`src/rtl/mpu_pkg.sv`:
```
// Shared definitions for the CCSDS randomiser datapath (scrambler/descrambler pair).
// Holds codeblock geometry defaults, the byte-parallel LFSR step and the framing FSM states.
package mpu_pkg;

    localparam int unsigned MPU_BLOCK_LEN  = 255;
    localparam int unsigned MPU_PARITY_LEN = 32;
    localparam logic [7:0]  MPU_LFSR_SEED  = 8'hFF;

    typedef enum logic [0:0] {
        StHunt,
        StFrame
    } mpu_state_e;

    typedef struct packed {
        logic [7:0] state_next;
        logic [7:0] ks;
    } lfsr_step_t;

    // State bit 7 is the oldest sequence bit, so the keystream byte is the state itself
    // (msb-first); eight steps of a(n+8) = a(n+7)^a(n+5)^a(n+3)^a(n) yield the next byte.
    function automatic lfsr_step_t lfsr_step8(input logic [7:0] state);
        lfsr_step_t res;
        logic [7:0] s;
        s = state;
        for (int i = 0; i < 8; i++) begin
            s = {s[6:0], s[7] ^ s[4] ^ s[2] ^ s[0]};
        end
        res.state_next = s;
        res.ks         = state;
        return res;
    endfunction

endpackage

```
`src/rtl/ccsds_lfsr8.sv`:
```
// Seedable byte-step CCSDS LFSR. With load=1 the keystream byte is the seed and the state
// moves to the seed advanced by one byte; with advance=1 the stored state steps one byte.
module ccsds_lfsr8
    import mpu_pkg::*;
#(
    parameter logic [7:0] SEED = MPU_LFSR_SEED
) (
    input  logic       clk,
    input  logic       rst_n,
    input  logic       load,
    input  logic       advance,
    output logic [7:0] ks
);

    logic [7:0] state_q;
    logic [7:0] state_d;
    logic [7:0] cur;
    lfsr_step_t step;

    always_comb begin
        cur     = load ? SEED : state_q;
        step    = lfsr_step8(cur);
        ks      = step.ks;
        state_d = (load || advance) ? step.state_next : state_q;
    end

    always_ff @(posedge clk or negedge rst_n) begin
        if (!rst_n) begin
            state_q <= SEED;
        end else begin
            state_q <= state_d;
        end
    end

endmodule

```
`src/rtl/descrambler.sv`:
```
// Receive-side CCSDS descrambler: hunts for sop, XORs each codeblock with the restarted
// randomiser sequence and regenerates sop/last/is_parity from a byte position counter.
module descrambler
    import mpu_pkg::*;
#(
    parameter int unsigned BLOCK_LEN  = MPU_BLOCK_LEN,
    parameter int unsigned PARITY_LEN = MPU_PARITY_LEN,
    parameter logic [7:0]  LFSR_SEED  = MPU_LFSR_SEED
) (
    input  logic        clk,
    input  logic        rst_n,
    input  logic        s_axis_valid,
    output logic        s_axis_ready,
    input  logic [7:0]  s_axis_data,
    input  logic        s_axis_sop,
    output logic        m_axis_valid,
    input  logic        m_axis_ready,
    output logic [7:0]  m_axis_data,
    output logic        m_axis_sop,
    output logic        m_axis_last,
    output logic        m_axis_is_parity,
    output logic        frame_err,
    output logic [15:0] drop_cnt
);

    localparam logic [7:0] LAST_POS   = 8'(BLOCK_LEN - 1);
    localparam logic [7:0] PARITY_POS = 8'(BLOCK_LEN - PARITY_LEN);

    mpu_state_e  state_q, state_d;
    logic [7:0]  pos_q, pos_d;
    logic [15:0] drop_q, drop_d;
    logic        err_q, err_d;

    logic        m_valid_q, m_valid_d;
    logic [7:0]  m_data_q, m_data_d;
    logic        m_sop_q, m_sop_d;
    logic        m_last_q, m_last_d;
    logic        m_par_q, m_par_d;

    logic        accept;
    logic        emit;
    logic [7:0]  out_pos;
    logic        lfsr_load;
    logic        lfsr_adv;
    logic [7:0]  ks;

    assign s_axis_ready = !m_valid_q || m_axis_ready;
    assign accept       = s_axis_valid && s_axis_ready;

    ccsds_lfsr8 #(
        .SEED(LFSR_SEED)
    ) u_lfsr (
        .clk    (clk),
        .rst_n  (rst_n),
        .load   (lfsr_load),
        .advance(lfsr_adv),
        .ks     (ks)
    );

    // Framing: decide whether the accepted byte is emitted and where it sits in the block.
    always_comb begin
        state_d   = state_q;
        pos_d     = pos_q;
        drop_d    = drop_q;
        err_d     = 1'b0;
        emit      = 1'b0;
        out_pos   = pos_q;
        lfsr_load = 1'b0;
        lfsr_adv  = 1'b0;

        if (accept) begin
            if (s_axis_sop) begin
                // A sop always restarts the block; mid-frame it also abandons the partial one.
                emit      = 1'b1;
                out_pos   = 8'd0;
                lfsr_load = 1'b1;
                err_d     = (state_q == StFrame) && (pos_q != 8'd0);
            end else begin
                unique case (state_q)
                    StFrame: begin
                        emit     = 1'b1;
                        lfsr_adv = 1'b1;
                    end
                    StHunt: begin
                        if (drop_q != 16'hFFFF) begin
                            drop_d = drop_q + 16'd1;
                        end
                    end
                    default: ;
                endcase
            end

            if (emit) begin
                if (out_pos == LAST_POS) begin
                    state_d = StHunt;
                    pos_d   = 8'd0;
                end else begin
                    state_d = StFrame;
                    pos_d   = out_pos + 8'd1;
                end
            end
        end
    end

    // Output register: refill on emit, otherwise drain when downstream accepts.
    always_comb begin
        m_valid_d = m_valid_q;
        m_data_d  = m_data_q;
        m_sop_d   = m_sop_q;
        m_last_d  = m_last_q;
        m_par_d   = m_par_q;

        if (emit) begin
            m_valid_d = 1'b1;
            m_data_d  = s_axis_data ^ ks;
            m_sop_d   = (out_pos == 8'd0);
            m_last_d  = (out_pos == LAST_POS);
            m_par_d   = (out_pos >= PARITY_POS);
        end else if (m_axis_ready) begin
            m_valid_d = 1'b0;
        end
    end

    always_ff @(posedge clk or negedge rst_n) begin
        if (!rst_n) begin
            state_q   <= StHunt;
            pos_q     <= 8'd0;
            drop_q    <= 16'd0;
            err_q     <= 1'b0;
            m_valid_q <= 1'b0;
            m_data_q  <= 8'd0;
            m_sop_q   <= 1'b0;
            m_last_q  <= 1'b0;
            m_par_q   <= 1'b0;
        end else begin
            state_q   <= state_d;
            pos_q     <= pos_d;
            drop_q    <= drop_d;
            err_q     <= err_d;
            m_valid_q <= m_valid_d;
            m_data_q  <= m_data_d;
            m_sop_q   <= m_sop_d;
            m_last_q  <= m_last_d;
            m_par_q   <= m_par_d;
        end
    end

    assign m_axis_valid     = m_valid_q;
    assign m_axis_data      = m_data_q;
    assign m_axis_sop       = m_sop_q;
    assign m_axis_last      = m_last_q;
    assign m_axis_is_parity = m_par_q;
    assign frame_err        = err_q;
    assign drop_cnt         = drop_q;

endmodule

```
`config.mk`:
```
export PLATFORM = ihp-sg13g2
export DESIGN_NAME = descrambler
export DESIGN_NICKNAME = d
export VERILOG_FILES = /design/src/rtl/mpu_pkg.sv /design/src/rtl/ccsds_lfsr8.sv /design/src/rtl/descrambler.sv
export SDC_FILE = /design/constraint.sdc
export NUM_CORES = 1
export LEC_CHECK = 0
export ABC_AREA = 1
export ABC_CLOCK_PERIOD_IN_PS = 2500
export BUFFER_PORTS_ARGS = -buffer_cell sg13g2_buf_2
export CAP_MARGIN = 30
export CORE_UTILIZATION = 40
export CTS_CLUSTER_SIZE = 8
export DETAILED_ROUTE_END_ITERATION = 7
export PLACE_DENSITY = 0.57
export RECOVER_POWER = 100
export SLEW_MARGIN = 10
export SYNTH_ARGS = -nofsm -noshare
export SYNTH_HDL_FRONTEND = slang
export SYNTH_HIERARCHICAL = 1
export SYNTH_SLANG_ARGS = --single-unit
```
`constraint.sdc`:
```
create_clock -name clk -period 2.5 [get_ports clk]
set_clock_uncertainty 0.2 [all_clocks]
set_input_delay 0 -clock clk [delete_from_list [all_inputs] [get_ports clk]]
set_output_delay 0 -clock clk [all_outputs]
set_load 0.01 [all_outputs]
```
==> metrics.md, run 1 <==
| Metric | Value |
|---|---|
| Most frequent cell after synthesis | `nand2_1` |
| Setup slack, reg-to-reg | `0.30 ns` |
| Initial antenna violation count | `0` |
| Die Y | `149 µm` |
| GRT Total Usage | `0.0599` |
| Area contributors post-synth | `dfrbpq_1, nand2_2, nand2_1, xnor2_1, nand3_1` |
| Clock Path Buffers | `2` |
| CP startpoint kind | `input port` |
| Relative slew slack | `0.882` |
| Fin nets | `451` |
| Final Hold Vio Count | `0` |
| Post-synth top area share | `0.431` |
| Syn_area_per_cell | `14.2 µm²` |
| Yosys reg bits | `46` |
| Die area | `between 20000 and 25000 µm²` |
| Synth cell count leaders | `nand2_1, nand2_2, dfrbpq_1, inv_1, nand3_1` |
| Final Setup Violations | `0` |
| GPL Wtd Cong | `0.495` |
| Post-detail-place hpwl | `7240 µm` |
| Yosys warns | `4` |
| Worst setup margin | `0.277 ns` |
| Data required, critical path | `about 2.4 ns` |
| Drt first pass iters | `4` |
| Top Family by Delay on Critical Path | `simple AND/OR/NAND/NOR gates` |
| Worst-path maximum fanout | `7` |
| Routed wire per std cell | `21.2 µm` |
| Antenna Nets Post-Route | `0` |
| Synthesized instance count | `368` |
| Max-fanout violation count | `0` |
| Final min period | `2.22 ns` |
| Finished Layout Cells | `~440` |
| Final non-filler cell area | `5830 µm²` |
| Max stage delay on crit path | `0.35 ns` |
| Area Overhead vs Synth | `11.6%` |
| Hold Path Class | `reg2reg` |
| F_max | `450 MHz` |
| Tot Pwr | `2.90 mW` |
| Clock sinks | `46` |
| Slew Viols, Final | `0` |
| Layout cell share with drive strength beyond 1 | `0.164` |
| First-pass GRT wire length | `about 15000 µm` |
| Syn Std Cell Area | `5220 µm²` |
| Final hold slack | `0.0924 ns` |
| Yosys cell types | `27` |
| I/O pin total | `43` |
| Most Frequent Cell on Critical Path | `nand2_1` |
| H-tree levels | `3` |
| Clk Latency, worst-skew pair | `0.23 ns` |
| DIE WIDTH | `around 150 µm` |
| DP Worst Slack | `0.186 ns` |
| Post-Place Cell Area | `5560 µm²` |
| Synth Net Count | `approximately 380` |
| TritonCTS Buffers | `9` |
| Crit path DAT | `2.14 ns` |
| Initial Utilization | `0.419` |
| P_leak | `435 nW` |
| Critical path class | `in2reg` |
| Slowest-stage cell, CP | `dlygate4sd3_1` |
| RSZ-0062 raised after global routing | `no` |
| Max-Cap Viols | `0` |
| Fillers | `779` |
| Crit path buf inv count | `4` |
| Number of global-route vias before repair | `around 2500` |
| Final Util | `0.468` |
| Status | `finished clean` |
| Routed WL | `9270 µm` |
| Pin count of the biggest net entering global routing | `9` |
| Main synth FF type | `dfrbpq_1` |
| CTS tree | `done` |
| Critical Path End Type | `flop` |
| Critical-path cell list | `dlygate4sd3_1 > buf_2 > nand2b_1 > nand2_1 > nor2_1 > buf_1 > buf_1 > nor3_1 > nor2_1 > nand2_1 > nand2_1 > nand2_1 > nand2_2 > nand2_1 > nand2_2 > nand2_2 > nand3_1 > nand3_1 > nand2_1` |
| PortBufs | `42` |
| Overflow after GRT | `0` |
| Clk root buf | `buf_4` |
| Count of cells resized by post-cts repair | `0` |
| Tap cells | `0` |
| Peak supply drop | `7.78 mV` |
| Setup Total Neg Slack | `0 ns` |
| Post-synthesis sequential area ratio | `0.431` |
| Period utilisation layout | `0.889` |
| 1st-iter DRT viols | `160` |
| DP Cell Count | `around 410` |
| DR vias/cell | `5.64` |
| Row count | `29` |
| Reg clk slew, reported paths | `0.05 ns` |
| Yosys top cell by area | `dfrbpq_1` |
| # DRC | `0` |
| Inserted Diodes | `0` |
| Worst-margin pin slew | `between 0.2 and 0.3 ns` |
| DR vias | `2471` |
| Core area | `12500 µm²` |
| PwrDens | `497 nW/µm²` |
worst reg2reg max path, stage by stage (launching register included):
cell and delay (ns):
dfrbpq_1 0.19, nand2b_1 0.06, nand2_1 0.12, nor2_1 0.28, buf_1 0.22, buf_1 0.14, nor3_1 0.06, nor2_1 0.07
nand2_1 0.08, nand2_1 0.15, nand2_1 0.09, nand2_2 0.05, nand2_1 0.07, nand2_2 0.05, nand2_2 0.06, nand3_1 0.05
nand3_1 0.10, nand2_1 0.04
cells by family after synthesis:
logic type             after synthesis  synth area share
AND/OR/NAND/NOR                    190             0.329
buffers and inverters               60            0.0844
flip-flops                          46             0.431
AO/OA/AOI/OAI                       45            0.0806
XOR/XNOR                            27            0.0750
area by class of cell:
cell class,instances,area (µm²),area share
Clock buffer,9,131,0.0224
Clock inverter,2,10.9,0.00187
Inverter,43,249,0.0426
Multi-Input combinational cell,262,2510,0.430
Sequential cell,46,2250,0.386
Timing Repair Buffer,76,680,0.117
where the power goes:
| part | total, mW | switching (mW) | internal, mW |
|---|---|---|---|
| clock | 0.305 | 0.169 | 0.135 |
| sequential | 1.35 | 0.0962 | 1.26 |
| combinational | 1.24 | 0.736 | 0.505 |
sequential cells by signal, summed over array words and instances (netlist names):
signal	flops
frame_err	1
m_axis_valid	1
m_axis_data	8
pos_q	8
drop_cnt	16
state_q	1
m_axis_is_parity	1
m_axis_sop	1
u_lfsr/state_q	8
m_axis_last	1
repair_timing:
| item | CTS | global route |
|---|---|---|
| hold endpoints to repair | 26 | 0 |
| hold buffers | 12 | 0 |
| endpoints found under the setup margin | 0 | 6 |
| setup buffers | 0 | 2 |
cells in the final DEF, fill, tap and decap left out, drive strengths merged:
master / n
nand2: 98
buf: 73
dfrbpq: 46
inv: 45
nand3: 38
o21ai: 31
nor2: 31
xnor2: 24
dlygate4sd3: 12
a21oi: 11
nor3: 11
nand4: 4
nor2b: 4
xor2: 3
nor4: 2
a22oi: 2
nand2b: 2
a21o: 1
per-layer routing:
metal	GRT usage	vias to the layer above	routed length, µm
Metal5	0	-	0
Metal4	0	0	98
Metal3	0.0997	20	4320
Metal2	0.145	1102	4850
Metal1	-	1349	-
worst paths after layout:
path	to	start	depth (start not counted)
min in group asynchronous	drop_cnt[0]$_DFFE_PN0P_	rst_n	2
max	u_lfsr/state_q[0]$_DFFE_PN1P_	m_axis_ready	19
min reg2reg	m_axis_data[1]$_DFFE_PN0P_	m_axis_data[1]$_DFFE_PN0P_	2
max in group asynchronous	m_axis_valid$_DFFE_PN0P_	rst_n	4
min	m_axis_data[1]$_DFFE_PN0P_	m_axis_data[1]$_DFFE_PN0P_	2
max reg2reg	u_lfsr/state_q[0]$_DFFE_PN1P_	m_axis_valid$_DFFE_PN0P_	17
Power figures use the tool's default switching activity.
==> run 2, diff against run 1 <==
--- a/config.mk
+++ b/config.mk
@@ -14,6 +14,7 @@
 export DETAILED_ROUTE_END_ITERATION = 7
 export PLACE_DENSITY = 0.57
 export RECOVER_POWER = 100
+export REMOVE_ABC_BUFFERS = 1
 export SLEW_MARGIN = 10
 export SYNTH_ARGS = -nofsm -noshare
 export SYNTH_HDL_FRONTEND = slang
==> metrics.md, run 2 (synthesis results as in run 1) <==
| Metric | Value |
|---|---|
| Final hold slack | `0.0878 ns (was 0.0924 ns)` |
| DR vias/cell | `5.61 (was 5.64)` |
| Crit path DAT | `2.15 ns (was 2.14 ns)` |
| Initial antenna violation count | `0 (unchanged)` |
| Routed wire per std cell | `21.0 µm (was 21.2 µm)` |
| Clk root buf | `buf_4 (unchanged)` |
| Reg2reg end | `drop_cnt[3]$_DFFE_PN0P_ (was u_lfsr/state_q[0]$_DFFE_PN1P_)` |
| Fin nets | `450 (was 451)` |
| Setup slack, reg-to-reg | `0.26 ns (was 0.30 ns)` |
| CTS tree | `done (unchanged)` |
| DR vias | `2451 (was 2471)` |
| Critical-path cell list | `nand2_2 > nor3_2 > nand4_1 > nor3_2 > nand3_1 > nor3_2 > nand3_1 > nand2_2 > buf_1 > nand2_1 > nand2_2 (was dlygate4sd3_1 > buf_2 > nand2b_1 > nand2_1 > nor2_1 > buf_1 > buf_1 > nor3_1 > nor2_1 > nand2_1 > nand2_1 > nand2_1 > nand2_2 > nand2_1 > nand2_2 > nand2_2 > nand3_1 > nand3_1 > nand2_1)` |
| H-tree levels | `3 (unchanged)` |
| Most frequent cells in the layout | `nand2_1, buf_1, dfrbpq_1, inv_1, nand2_2 (unchanged)` |
| Max-fanout violation count | `0 (unchanged)` |
| Final Util | `0.466 (was 0.468)` |
| Critical Path End Type | `flop (unchanged)` |
| P_leak | `437 nW (was 435 nW)` |
| Pin count of the biggest net entering global routing | `9 (unchanged)` |
| Final Setup Violations | `0 (unchanged)` |
| Most common cell after layout, fill and taps aside | `nand2_1 (unchanged)` |
| Initial Utilization | `0.419 (unchanged)` |
| Hold Startpoint | `m_axis_data[2]$_DFFE_PN0P_ (was m_axis_data[1]$_DFFE_PN0P_)` |
| DIE WIDTH | `149 µm (unchanged)` |
| Row count | `29 (unchanged)` |
| Data required, critical path | `2.41 ns (was 2.42 ns)` |
| Worst-path maximum fanout | `8 (was 7)` |
| Critical path class | `reg2reg (was in2reg)` |
| I/O pin total | `43 (unchanged)` |
| Tot Pwr | `2.87 mW (was 2.90 mW)` |
| Max reg flops | `16 (unchanged)` |
| Clk Latency, worst-skew pair | `0.23 ns (about the same)` |
| 1st-iter DRT viols | `147 (was 160)` |
| Die area | `22300 µm² (unchanged)` |
| Hold Path Class | `reg2reg (unchanged)` |
| Register-to-Register Path Depth | `11 (was 17)` |
| Slowest-stage cell, CP | `nand4_1 (was dlygate4sd3_1)` |
| # DRC | `0 (unchanged)` |
| GPL Wtd Cong | `0.466 (was 0.495)` |
| Clock sinks | `46 (unchanged)` |
| Tap cells | `0 (unchanged)` |
| Die Y | `149 µm (unchanged)` |
| Hold Path End | `m_axis_data[2]$_DFFE_PN0P_ (was m_axis_data[1]$_DFFE_PN0P_)` |
| Post-detail-place hpwl | `7080 µm (was 7240 µm)` |
| Core area | `12500 µm² (unchanged)` |
| PortBufs | `42 (unchanged)` |
| Worst-margin pin slew | `0.276 ns (was 0.297 ns)` |
| Postcts setup bufs | `0 (unchanged)` |
| First-pass GRT wire length | `14800 µm (was 15200 µm)` |
| Setup Total Neg Slack | `0 ns (unchanged)` |
| Worst setup margin | `0.263 ns (was 0.277 ns)` |
| PwrDens | `493 nW/µm² (was 497 nW/µm²)` |
| DP Worst Slack | `0.348 ns (was 0.186 ns)` |
| Worst R2R Start | `drop_cnt[0]$_DFFE_PN0P_ (was m_axis_valid$_DFFE_PN0P_)` |
| Overflow after GRT | `0 (unchanged)` |
| Layout cell share with drive strength beyond 1 | `0.156 (was 0.164)` |
| CP startpoint kind | `flop (was input port)` |
| Number of global-route vias before repair | `2527 (was 2544)` |
| Clock Path Buffers | `2 (unchanged)` |
| Slew Viols, Final | `0 (unchanged)` |
| Drt first pass iters | `4 (unchanged)` |
| Peak supply drop | `24.7 mV (was 7.78 mV)` |
| Final Hold Vio Count | `0 (unchanged)` |
| RSZ-0062 raised after global routing | `no (unchanged)` |
| Max stage delay on crit path | `0.25 ns (was 0.35 ns)` |
| F_max | `447 MHz (was 450 MHz)` |
| Hold-critical path depth | `2 (unchanged)` |
| Max-Cap Viols | `0 (unchanged)` |
| Final min period | `2.24 ns (was 2.22 ns)` |
| Status | `finished clean (unchanged)` |
| Period utilisation layout | `0.895 (was 0.889)` |
| Antenna Nets Post-Route | `0 (unchanged)` |
| Reg clk slew, reported paths | `0.04 ns (was 0.05 ns)` |
| Routed WL | `9170 µm (was 9270 µm)` |
| TritonCTS Buffers | `9 (unchanged)` |
| Relative slew slack | `0.890 (was 0.882)` |
| GRT Total Usage | `0.0586 (was 0.0599)` |
| Inserted Diodes | `0 (unchanged)` |
| Area Overhead vs Synth | `11.3% (was 11.6%)` |
run 2: cell type report:
cell class	instances	area, µm²
Fill cell	799	6660
Multi-Input combinational cell	262	2500
Sequential cell	46	2250
Timing Repair Buffer	75	673
Inverter	43	247
Clock buffer	9	131
Clock inverter	2	10.9
run 2: power breakdown:
part	switching (mW)	internal, mW	total [mW]
Clock	0.170	0.135	0.305
Combinational	0.712	0.497	1.21
Sequential	0.0941	1.26	1.35
run 2: timing repair:
action                                  CTS  global route
hold buffers                             12             0
gates resized for setup                   0             0
endpoints found under the hold margin    31             0
endpoints found under the setup margin    0             0
run 2: critical path: cells and delay by family (launching register included):
kind	cells	cell delay (ns)
buf+inv	1	0.21
flops	1	0.24
simple gates	10	1.47
run 2: worst max-delay path by stage:
stage,slack (ns),to,depth (start not counted),from
after floorplan,0.33,drop_cnt[1]$_DFFE_PN0P_,10,drop_cnt[0]$_DFFE_PN0P_
final,0.26,drop_cnt[3]$_DFFE_PN0P_,11,drop_cnt[0]$_DFFE_PN0P_
after detailed placement,0.35,drop_cnt[3]$_DFFE_PN0P_,11,drop_cnt[0]$_DFFE_PN0P_
after CTS,0.31,drop_cnt[3]$_DFFE_PN0P_,11,drop_cnt[0]$_DFFE_PN0P_
after global placement,0.41,drop_cnt[3]$_DFFE_PN0P_,11,drop_cnt[1]$_DFFE_PN0P_
after global routing,0.05,drop_cnt[5]$_DFFE_PN0P_,11,drop_cnt[0]$_DFFE_PN0P_
run 2: metrics by stage:
step | std cells | area [µm²]
floorplan | 351 | 5030
finish | 437 | 5810
CTS | 437 | 5910
global placement | 414 | 5570
global route | 437 | 5810
detailed placement | 414 | 5570
run 2: per-layer routing:
metal   global-route usage  part of all wire  routed length, µm
Metal5                   0                 0                  0
Metal4                   0            0.0089                 82
Metal3              0.0948              0.44               4060
Metal2               0.145              0.55               5030
